**config.mk**
```make
export PLATFORM = ihp-sg13g2
export DESIGN_NAME = trng_word_packer_flat
export DESIGN_NICKNAME = d
export VERILOG_FILES = /design/src/rtl/trng_pkg.sv /design/src/rtl/trng_word_packer_if.sv /design/src/rtl/trng_sync_fifo.sv /design/src/rtl/trng_word_packer.sv /design/src/flat_wrapper.sv
export SDC_FILE = /design/constraint.sdc
export NUM_CORES = 1
export LEC_CHECK = 0
export BUFFER_PORTS_ARGS = -buffer_cell sg13g2_buf_4
export CORE_MARGIN = 22
export CORE_UTILIZATION = 45
export CTS_CLUSTER_SIZE = 6
export DETAILED_ROUTE_END_ITERATION = 10
export PLACE_DENSITY_LB_ADDON = 0.12
export SLEW_MARGIN = 20
export SYNTH_ARGS = -nofsm -noshare
export SYNTH_HDL_FRONTEND = slang
export SYNTH_HIERARCHICAL = 1
export SYNTH_SLANG_ARGS = --single-unit
```
**constraint.sdc**
```tcl
create_clock -name clk -period 3.9 [get_ports clk]
set_clock_uncertainty 0.1 [all_clocks]
set_input_delay 1.17 -clock clk [delete_from_list [all_inputs] [get_ports clk]]
set_output_delay 1.17 -clock clk [all_outputs]
set_load 0.1 [all_outputs]
```
**src/rtl/trng_pkg.sv**
```systemverilog
// rtl/trng_pkg.sv - shared constants and helpers for the TRNG word packer
//
// Purpose: constant clog2, bit-order encoding and the saturating-increment
// rule shared by the packer and its FIFO.
// Ports: none (package).
package trng_pkg;

  // Bit-order encoding, matching the lsb_first input level.
  localparam logic ORDER_MSB = 1'b0;
  localparam logic ORDER_LSB = 1'b1;

  // Ceiling log2, usable in parameter and localparam expressions.
  function automatic int clog2(input int value);
    int r;
    r = 0;
    while ((1 << r) < value) r++;
    return r;
  endfunction

  // Saturating +1 for a counter of 'width' bits (1..64), carried in 64 bits.
  // The ceiling is 2^width-1; 64'd1 << 64 yields 0, so width 64 also works.
  function automatic logic [63:0] sat_inc(input logic [63:0] value,
                                          input int unsigned width);
    logic [63:0] max_val;
    max_val = (64'd1 << width) - 64'd1;
    return (value == max_val) ? value : value + 64'd1;
  endfunction

endpackage

```
**src/rtl/trng_word_packer_if.sv**
```systemverilog
// rtl/trng_word_packer_if.sv - valid/ready word stream out of the packer
//
// Purpose: groups the output handshake of the packer.
// Signals: m_data  WORD_W  head-of-FIFO word (0 when empty)
//          m_valid 1       word available
//          m_ready 1       consumer accepts m_data
// Modports: master (packer side), slave (consumer side).
interface trng_word_packer_if #(
  parameter int WORD_W = 64
);
  logic [WORD_W-1:0] m_data;
  logic              m_valid;
  logic              m_ready;

  modport master (output m_data, output m_valid, input m_ready);
  modport slave  (input m_data, input m_valid, output m_ready);
endinterface

```
**src/rtl/trng_sync_fifo.sv**
```systemverilog
// rtl/trng_sync_fifo.sv - first-word-fall-through synchronous word FIFO
//
// Purpose: small FWFT FIFO; push and pop in the same cycle are accepted even
// when full, because the pop frees the slot the push lands in.
// Ports: clk, rst     clock, asynchronous active-high reset
//        push, wdata  write request / data (ignored when full without pop)
//        pop          read request (ignored when empty)
//        rdata        head word, 0 when empty
//        level        words stored (registered)
//        full, empty  decoded from level
module trng_sync_fifo
  import trng_pkg::*;
#(
  parameter int  WIDTH = 64,
  parameter int  DEPTH = 4,
  localparam int PTR_W = clog2(DEPTH),
  localparam int LVL_W = PTR_W + 1
) (
  input  logic             clk,
  input  logic             rst,
  input  logic             push,
  input  logic [WIDTH-1:0] wdata,
  input  logic             pop,
  output logic [WIDTH-1:0] rdata,
  output logic [LVL_W-1:0] level,
  output logic             full,
  output logic             empty
);

  logic [WIDTH-1:0] mem [DEPTH];
  logic [PTR_W-1:0] wr_ptr;
  logic [PTR_W-1:0] rd_ptr;
  logic             do_push;
  logic             do_pop;

  assign empty   = (level == '0);
  assign full    = (level == LVL_W'(DEPTH));
  assign do_pop  = pop & ~empty;
  assign do_push = push & (~full | do_pop);
  assign rdata   = empty ? '0 : mem[rd_ptr];

  // Pointers wrap naturally since DEPTH is a power of two.
  always_ff @(posedge clk or posedge rst) begin
    if (rst) begin
      wr_ptr <= '0;
      rd_ptr <= '0;
      level  <= '0;
    end else begin
      if (do_push) wr_ptr <= wr_ptr + PTR_W'(1);
      if (do_pop)  rd_ptr <= rd_ptr + PTR_W'(1);
      level <= level + LVL_W'(do_push) - LVL_W'(do_pop);
    end
  end

  // Storage needs no reset: rdata is forced to 0 while empty.
  always_ff @(posedge clk) begin
    if (do_push) mem[wr_ptr] <= wdata;
  end

endmodule

```
**src/rtl/trng_word_packer.sv**
```systemverilog
// rtl/trng_word_packer.sv - packs entropy bits into words with FIFO and drop stats
//
// Purpose: shifts raw entropy bits into WORD_W-bit words (MSB- or LSB-first,
// chosen per word), queues completed words in a FWFT FIFO and counts words
// lost to a full FIFO.
// Ports: clk, rst     clock, asynchronous active-high reset
//        bit_in       entropy bit, bit_valid qualifies it
//        lsb_first    bit order, sampled at the first bit of each word
//        flush        discard the partial word (FIFO kept)
//        clr_stats    clear drop_count and overflow
//        m            word stream (master modport: m_data, m_valid, m_ready)
//        fifo_level   words stored
//        drop_count   saturating count of dropped words
//        overflow     sticky drop flag
module trng_word_packer
  import trng_pkg::*;
#(
  parameter int  WORD_W     = 64,
  parameter int  FIFO_DEPTH = 4,
  parameter int  CNT_W      = 16,
  localparam int LVL_W      = clog2(FIFO_DEPTH) + 1
) (
  input  logic                clk,
  input  logic                rst,
  input  logic                bit_in,
  input  logic                bit_valid,
  input  logic                lsb_first,
  input  logic                flush,
  input  logic                clr_stats,
  trng_word_packer_if.master  m,
  output logic [LVL_W-1:0]    fifo_level,
  output logic [CNT_W-1:0]    drop_count,
  output logic                overflow
);

  localparam int BC_W = clog2(WORD_W);

  logic [WORD_W-1:0] asm_reg;
  logic [WORD_W-1:0] asm_next;
  logic [BC_W-1:0]   bit_cnt;
  logic              order_q;
  logic              cur_order;
  logic              last_bit;
  logic              push;
  logic              pop;
  logic              full;
  logic              empty;
  logic              drop;

  // The first bit of a word uses the live lsb_first; later bits use the
  // order latched with that first bit, so mid-word toggles are ignored.
  assign cur_order = (bit_cnt == '0) ? lsb_first : order_q;
  assign asm_next  = (cur_order == ORDER_LSB) ? {bit_in, asm_reg[WORD_W-1:1]}
                                              : {asm_reg[WORD_W-2:0], bit_in};
  assign last_bit  = (bit_cnt == BC_W'(WORD_W - 1));

  // Flush overrides a coincident bit, including the completing one.
  assign push      = bit_valid & ~flush & last_bit;
  assign m.m_valid = ~empty;
  assign pop       = m.m_valid & m.m_ready;
  assign drop      = push & full & ~pop;

  trng_sync_fifo #(
    .WIDTH (WORD_W),
    .DEPTH (FIFO_DEPTH)
  ) u_fifo (
    .clk   (clk),
    .rst   (rst),
    .push  (push),
    .wdata (asm_next),
    .pop   (pop),
    .rdata (m.m_data),
    .level (fifo_level),
    .full  (full),
    .empty (empty)
  );

  always_ff @(posedge clk or posedge rst) begin
    if (rst) begin
      asm_reg <= '0;
      bit_cnt <= '0;
      order_q <= ORDER_MSB;
    end else if (flush) begin
      asm_reg <= '0;
      bit_cnt <= '0;
    end else if (bit_valid) begin
      if (bit_cnt == '0) order_q <= lsb_first;
      if (last_bit) begin
        asm_reg <= '0;
        bit_cnt <= '0;
      end else begin
        asm_reg <= asm_next;
        bit_cnt <= bit_cnt + BC_W'(1);
      end
    end
  end

  // A drop coinciding with clr_stats is counted after the clear.
  always_ff @(posedge clk or posedge rst) begin
    if (rst) begin
      drop_count <= '0;
      overflow   <= 1'b0;
    end else if (clr_stats) begin
      drop_count <= drop ? CNT_W'(1) : '0;
      overflow   <= drop;
    end else if (drop) begin
      drop_count <= CNT_W'(sat_inc(64'(drop_count), CNT_W));
      overflow   <= 1'b1;
    end
  end

endmodule

```
**src/flat_wrapper.sv**
```systemverilog
// flat-port wrapper written by rule: the top's interface ports become plain ports
module trng_word_packer_flat import trng_pkg::*;
#(
  parameter int  WORD_W     = 64,
  parameter int  FIFO_DEPTH = 4,
  parameter int  CNT_W      = 16,
  localparam int LVL_W      = clog2(FIFO_DEPTH) + 1
)
  (clk, rst, bit_in, bit_valid, lsb_first, flush, clr_stats, fifo_level, drop_count, overflow, m_m_data, m_m_valid, m_m_ready);
  trng_word_packer_if #(.WORD_W(WORD_W)) m_i ();
  input  logic clk;
  input  logic rst;
  input  logic bit_in;
  input  logic bit_valid;
  input  logic lsb_first;
  input  logic flush;
  input  logic clr_stats;
  output logic [LVL_W-1:0] fifo_level;
  output logic [CNT_W-1:0] drop_count;
  output logic overflow;
  output wire logic [$bits(m_i.m_data)-1:0] m_m_data;
  output wire logic [$bits(m_i.m_valid)-1:0] m_m_valid;
  input wire logic [$bits(m_i.m_ready)-1:0] m_m_ready;
  assign m_m_data = m_i.m_data;
  assign m_m_valid = m_i.m_valid;
  assign m_i.m_ready = m_m_ready;
  trng_word_packer #(.WORD_W(WORD_W), .FIFO_DEPTH(FIFO_DEPTH), .CNT_W(CNT_W)) u_core (.clk(clk), .rst(rst), .bit_in(bit_in), .bit_valid(bit_valid), .lsb_first(lsb_first), .flush(flush), .clr_stats(clr_stats), .m(m_i), .fifo_level(fifo_level), .drop_count(drop_count), .overflow(overflow));
endmodule
```
==> Flow_metrics.wiki, run 1 <==
{| class="wikitable"
! Metric !! Value
|-
| Status || finished, violations left
|-
| Violations in the final reports || fanout limit
|-
| Hold buffers post-CTS || 0
|-
| Cell Rows || 68
|-
| Setup crit end kind || output port
|-
| Core region area || 66,700 sq um
|-
| Remaining number of nets flagged by the antenna check after routing || 0
|-
| GR Overflow Total || 0
|-
| Share of the yosys chip area belonging to registers || 56.6%
|-
| Summed negative setup slack over all endpoints || 0 ns
|-
| CTS tree || built
|-
| Total routing usage reported by global routing || around 7%
|-
| Final weighted congestion in routability-driven placement || 0.503
|-
| Largest fanout on the critical path || 8
|-
| Vias || 9,724
|-
| Count of yosys warnings during synthesis || 5
|-
| Number of clock buffers inserted by TritonCTS || 76
|-
| Max FFs per register || 256
|-
| Placed wire-length estimate after detailed placement || 36,200 um
|-
| Number of max-cap violations || 0
|-
| Share of power burned in combinational logic || 12.0%
|-
| Static leakage || ~2.1 uW
|-
| Part of the total power dissipated in the clock network || between 40% and 50%
|-
| Most used cells in the layout excluding fill and tap cells || 351 x sg13g2_dfrbpq_1, 326 x sg13g2_mux2_1, 256 x sg13g2_tiehi, 117 x sg13g2_buf_1, 94 x sg13g2_buf_4
|-
| Instance area after placement || 33,100 sq um
|-
| Max-slew violation total from the final report || 0
|-
| RSZ-0062 raised after global routing || false
|-
| Post-CTS clock slew at the launch and capture registers of the worst setup and hold paths || about 0.020 ns
|-
| Final design area excluding fillers || roughly 37,000 sq um
|-
| Metal2 usage in global routing || 16.6%
|-
| Metal4 Wirelength || 147 um
|-
| Clock Sinks || roughly 350
|-
| Routed vias/inst || 5.93
|-
| Internal power of the cells || 8720 uW
|-
| Area of the die || 92,300 sq um
|-
| Diode insertion count for antenna repair || 0
|-
| Synth-to-layout area growth || 21.1%
|-
| Max VDD drop || 4.51 mV
|-
| Synthesized area per cell || 26.0 sq um
|-
| Hold violation count in the final report || 0
|-
| Post-route Metal2 wirelength || 26,300 um
|-
| Maximum root-to-sink buffer count || 3
|-
| Root cell of the clock tree || sg13g2_buf_8
|-
| Number of setup violations in the final report || 0
|-
| Number of gates given a new drive strength after cts || 0
|-
| First-pass DRT Iterations || 4
|-
| Min Clock Period, post-route || 3.22 ns
|-
| Reg power frac || ~47%
|-
| Mapped Area || 30,400 sq um
|-
| Fill cell count || between 3,000 and 4,000
|-
| GRT Max-Usage Layer || Metal2
|-
| Most frequent standard cell in the layout excluding fill and tap cells || sg13g2_dfrbpq_1
|-
| Drt wl/cell || 30.3 um
|-
| Setup slack of the critical path after layout || 0.684 ns
|-
| Class of the tightest hold or removal check || reg -> reg
|-
| Peak clock frequency supported by timing || roughly 310 MHz
|-
| Critical Path RT || 2.63 ns
|-
| Metal4 usage || 0%
|-
| Post-detailed-routing wire length || 49,700 um
|-
| Input/output buffers || 92
|-
| Vertical die dimension || approximately 300 um
|-
| Power Density || 284 nW/um^2
|-
| Wire length of the first global-routing pass || slightly below 80,000 um
|-
| Share of cells above drive strength 1 || 11.9%
|-
| Sw Share || between 10% and 20%
|-
| Data arrival, critical path || a little under 2 ns
|-
| Portion of the clock cycle consumed by the worst path in the final layout || 82.5%
|-
| Number of well-tap cells placed || 0
|-
| Source-to-sink clock delay at the later pin of the worst-skew pair || 0.41 ns
|-
| Metal3 usage || 12.2%
|-
| Number of DRC markers after the initial detailed-route iteration || 290
|-
| Worst-Margin Slew || 0.499 ns
|-
| Number of global-route vias before repair || 11,000
|-
| Metal3 wire length || between 20,000 and 25,000 um
|-
| Critical path type || reg -> out
|-
| Category of the worst setup path launch point || flip-flop
|-
| Worst slew slack as a fraction of its limit || 80.1%
|-
| Number of distinct standard cells referenced by the synthesized netlist || 38
|-
| Post-synthesis sequential element count || about 350
|-
| Number of nets in the finished design || roughly 1,600
|-
| Buffers inserted during post-CTS setup optimization || 0
|-
| Net switching power || approximately 1700 uW
|-
| Worst Setup Slack post-DPL || 0.796 ns
|-
| Initial Utilization || a little under half
|-
| Pins over their fanout limit || 1
|-
| Count of mapped cells out of synthesis || 1,167
|-
| CTS H-tree lvls || 4
|-
| Ports || 93
|-
| Largest net degree at the start of global routing || 17
|-
| Final routed DRC violation total || 0
|-
| Antenna violations before repair || 0
|-
| Die width || 304 um
|}
## metrics by stage
stage / hold WS, ns / util, % / power, uW / instances
6_report: 0.199 / 55.2 / 10400 / 1640
5_1_grt: 0.219 / 55.2 / 10700 / 1640
4_1_cts: 0.198 / 55.2 / 10500 / 1640
3_5_place_dp: 0.189 / 49.6 / 6240 / 1558
3_3_place_gp: 0.187 / 49.6 / 6230 / 1558
2_1_floorplan: 0.180 / - / 6070 / 1422
## worst paths after layout
| path | start | endpoint | slack, ns | cells after the start |
|---|---|---|---|---|
| worst max-delay path | u_core/u_fifo/rd_ptr[0] | m_m_data[29] | 0.68 | 5 |
| worst max register to register | u_core/u_fifo/level[2] | u_core/u_fifo/mem[0][25] | 1.46 | 9 |
| worst min-delay path | u_core/overflow | u_core/overflow | 0.20 | 2 |
| max in group asynchronous | rst | u_core/asm_reg[50] | 1.89 | 5 |
| worst min register to register | u_core/overflow | u_core/overflow | 0.20 | 2 |
| min in group asynchronous | rst | u_core/bit_cnt[0] | 1.02 | 2 |
## area by class of cell
type	instances	area, sq um	area share (%)
Clock buffer	82	3680	9.98
Inverter	15	85.3	0.232
Multi-Input combinational cell	717	11700	31.8
Sequential cell	351	17200	46.7
Tie cell	256	1860	5.05
Timing Repair Buffer	219	2290	6.21
## logic make-up after synthesis
family | synth area share (%)
other | 0.0239
multiplexers | 27.5
AND/OR/NAND/NOR | 7.07
buffers and inverters | 4.85
AO/OA/AOI/OAI | 3.47
flip-flops | 56.6
XOR/XNOR | 0.525
## power groups by stage
stage | Combinational [uW] | Sequential (uW) | Clock (uW)
4_1_cts | 1270 | 4930 | 4300
6_report | 1250 | 4930 | 4260
2_1_floorplan | 1100 | 4960 | 0
5_1_grt | 1320 | 4930 | 4450
3_3_place_gp | 1270 | 4970 | 0
3_5_place_dp | 1270 | 4970 | 0
## worst max-delay path: stages, from the launching register on
cell	delay [ns]
sg13g2_dfrbpq_1	0.35
sg13g2_buf_1	0.36
sg13g2_buf_2	0.31
sg13g2_mux4_1	0.22
sg13g2_nor2b_1	0.12
sg13g2_buf_4	0.19
## metal layers
| layer | part of all wire, % | vias up |
|---|---|---|
| Metal5 | 0 | - |
| Metal4 | 0.30 | 0 |
| Metal3 | 47 | 39 |
| Metal2 | 53 | 4446 |
| Metal1 | - | 5239 |
## cell usage after synthesis (all sizes together)
library cell | count | area [sq um]
mux4 | 64 | 2440
buf | 82 | 1380
o21ai | 14 | 127
xnor2 | 6 | 87.1
inv | 15 | 85.3
nor4 | 5 | 87.1
mux2 | 326 | 5910
and3 | 3 | 38.1
a21oi | 11 | 99.8
nand2b | 9 | 81.6
a221oi | 1 | 14.5
nand4 | 7 | 76.2
nor3 | 10 | 105
or4 | 2 | 29.0
and2 | 71 | 648
dlygate4sd1 | 1 | 14.5
or2 | 1 | 9.07
nand3b | 3 | 38.1
nor2b | 69 | 630
or3 | 4 | 50.8
nand2 | 11 | 83.5
nand3 | 10 | 90.7
xor2 | 5 | 72.6
tiehi | 1 | 7.26
dfrbpq | 351 | 17200
and4 | 4 | 58.1
a21o | 64 | 813
nor2 | 17 | 123
(Power assumes the default switching activity.)
==> run 2, diff against run 1 <==
==> constraint.sdc (replaced) <==
create_clock -name clk -period 2.7 [get_ports clk]
set_clock_uncertainty 0.1 [all_clocks]
set_input_delay 0.81 -clock clk [delete_from_list [all_inputs] [get_ports clk]]
set_output_delay 0.81 -clock clk [all_outputs]
set_load 0.1 [all_outputs]
==> Flow_metrics.wiki, run 2 (synthesis gave the netlist of run 1 again) <==
{| class="wikitable"
! Metric !! Value
|-
| Most frequent standard cell in the layout excluding fill and tap cells || sg13g2_dfrbpq_1
|-
| Placed wire-length estimate after detailed placement || 37,400 um
|-
| Net switching power || around 2500 uW
|-
| Static leakage || 2.13 uW
|-
| CTS tree || built
|-
| Setup crit end kind || output port
|-
| Sw Share || 16.7%
|-
| Internal power of the cells || approximately 13,000 uW
|-
| Setup slack of the critical path after layout || roughly 0.15 ns
|-
| Reg power frac || roughly 47%
|-
| Worst flop-to-flop path startpoint || u_core/bit_cnt[3]
|-
| Routed vias/inst || 5.88
|-
| Number of nets in the finished design || 1,673
|-
| Worst-Margin Slew || between 0.3 and 0.4 ns
|-
| Largest fanout on the critical path || 8
|-
| Area of the die || 92,300 sq um
|-
| Worst Setup Slack post-DPL || 0.234 ns
|-
| Portion of the clock cycle consumed by the worst path in the final layout || 94.4%
|-
| Initial Utilization || between 40% and 50%
|-
| Post-detailed-routing wire length || 50,500 um
|-
| Root cell of the clock tree || sg13g2_buf_8
|-
| Critical Path RT || roughly 1.8 ns
|-
| Vertical die dimension || about 300 um
|-
| Category of the worst setup path launch point || flip-flop
|-
| Worst slew slack as a fraction of its limit || 85.9%
|-
| Reg-to-reg setup timing slack || 0.80 ns
|-
| Most used cells in the layout excluding fill and tap cells || 350 x sg13g2_dfrbpq_1, 326 x sg13g2_mux2_1, 256 x sg13g2_tiehi, 111 x sg13g2_buf_1, 94 x sg13g2_buf_4
|-
| Max FFs per register || around 260
|-
| Violations in the final reports || fanout limit
|-
| Number of DRC markers after the initial detailed-route iteration || around 350
|-
| Number of setup violations in the final report || 0
|-
| Share of power burned in combinational logic || 12.3%
|-
| Hold violation count in the final report || 0
|-
| Part of the total power dissipated in the clock network || 40.7%
|-
| Min Clock Period, post-route || 2.55 ns
|-
| Die width || 304 um
|-
| Metal4 Wirelength || 216 um
|-
| Worst Hold Endpoint || u_core/u_fifo/wr_ptr[0]
|-
| Final hold slack || 0.213 ns
|-
| Remaining number of nets flagged by the antenna check after routing || 0
|-
| Total routing usage reported by global routing || ~7.2%
|-
| Number of clock buffers inserted by TritonCTS || 76
|-
| Post-route Metal2 wirelength || 26,800 um
|-
| Data arrival, critical path || 1.64 ns
|-
| Peak clock frequency supported by timing || 392 MHz
|-
| Synth-to-layout area growth || 22.4%
|-
| Input/output buffers || around 90
|-
| Source-to-sink clock delay at the later pin of the worst-skew pair || 0.39 ns
|-
| RSZ-0062 raised after global routing || false
|-
| Final routed DRC violation total || 0
|-
| Class of the tightest hold or removal check || reg -> reg
|-
| Sequential Area || 17,200 sq um
|-
| Metal3 wire length || 23,400 um
|-
| Critical path type || reg -> out
|-
| Clock Sinks || approximately 350
|-
| Max VDD drop || approximately 5.4 mV
|-
| Antenna violations before repair || 0
|-
| Ports || between 90 and 100
|-
| Number of global-route vias before repair || between 10,000 and 15,000
|-
| Cell Rows || 68
|-
| Pins over their fanout limit || 1
|-
| Number of max-cap violations || 0
|-
| Status || finished, violations left
|-
| GR Overflow Total || 0
|-
| Startpoint of the most critical hold path || u_core/u_fifo/wr_ptr[0]
|-
| Power Density || ~410 nW/um^2
|-
| Maximum root-to-sink buffer count || 3
|-
| Number of well-tap cells placed || 0
|-
| Area of combinational cells with multiple inputs || 11,700 sq um
|-
| Core region area || 66,700 sq um
|-
| Fill cell count || roughly 3,300
|-
| End of the worst register-to-register path || u_core/u_fifo/mem[3][26]
|-
| Final weighted congestion in routability-driven placement || between 0.5 and 0.6
|-
| First-pass DRT Iterations || 4
|-
| Summed negative setup slack over all endpoints || 0 ns
|-
| Drt wl/cell || 30.2 um
|-
| Vias || 9,809
|-
| Diode insertion count for antenna repair || 0
|-
| Worst hold path stage count || 1
|-
| Largest net degree at the start of global routing || 17
|-
| Post-CTS clock slew at the launch and capture registers of the worst setup and hold paths || 0.02 ns
|-
| Wire length of the first global-routing pass || 79,100 um
|-
| Depth of the worst register-to-register path || 8
|-
| Max-slew violation total from the final report || 0
|-
| Share of cells above drive strength 1 || 13.9%
|-
| CTS H-tree lvls || 4
|}
run 2: timing repair:
item / 4_1_cts / 5_1_grt
gates resized for setup: 4 / 2
hold buffers: 0 / 0
setup buffers: 0 / 0
endpoints found under the setup margin: 20 / 16
run 2: layout make-up:
type | count | area share, %
Tie cell | 256 | 4.99
Timing Repair Buffer | 248 | 7.16
Sequential cell | 351 | 46.2
Clock buffer | 82 | 9.88
Inverter | 15 | 0.229
Multi-Input combinational cell | 717 | 31.5
run 2: stage by stage:
step,instance area (sq um),power (uW),instances,util [%]
floorplan,32200,8760,1422,-
global placement,33500,9040,1587,50.2
detailed placement,33500,9040,1587,50.2
CTS,37200,15200,1669,55.7
global route,37200,15500,1669,55.7
finish,37200,15100,1669,55.7
run 2: worst max-delay path by stage:
stage                                  startpoint  depth (start not counted)                  endpoint  slack, ns
after floorplan                               rst                          1         u_core/asm_reg[0]       0.06
final                     u_core/u_fifo/rd_ptr[0]                          5               m_m_data[5]       0.15
after detailed placement                bit_valid                          9  u_core/u_fifo/mem[3][30]       0.23
after global placement                  bit_valid                          9  u_core/u_fifo/mem[3][29]       0.27
after CTS                  u_core/u_fifo/level[2]                          6              m_m_data[39]       0.03
after global routing       u_core/u_fifo/level[2]                          6              m_m_data[39]       0.01
run 2: layer usage:
metal,share of wire [%],track usage (%)
Metal5,0,0
Metal4,0.43,0
Metal3,46,12.3
Metal2,53,17.0
run 2: power groups by stage:
stage	clock network, uW	logic [uW]	registers (uW)
after CTS	6230	1880	7120
after detailed placement	0	1870	7170
after global routing	6440	1970	7120
after floorplan	0	1590	7170
final	6170	1860	7110
after global placement	0	1880	7170
run 2: worst max-delay path: stages, from the launching register on:
cell	delay, ns
sg13g2_dfrbpq_2	0.26
sg13g2_buf_2	0.19
sg13g2_buf_1	0.24
sg13g2_mux4_1	0.23
sg13g2_nor2b_1	0.12
sg13g2_buf_4	0.19
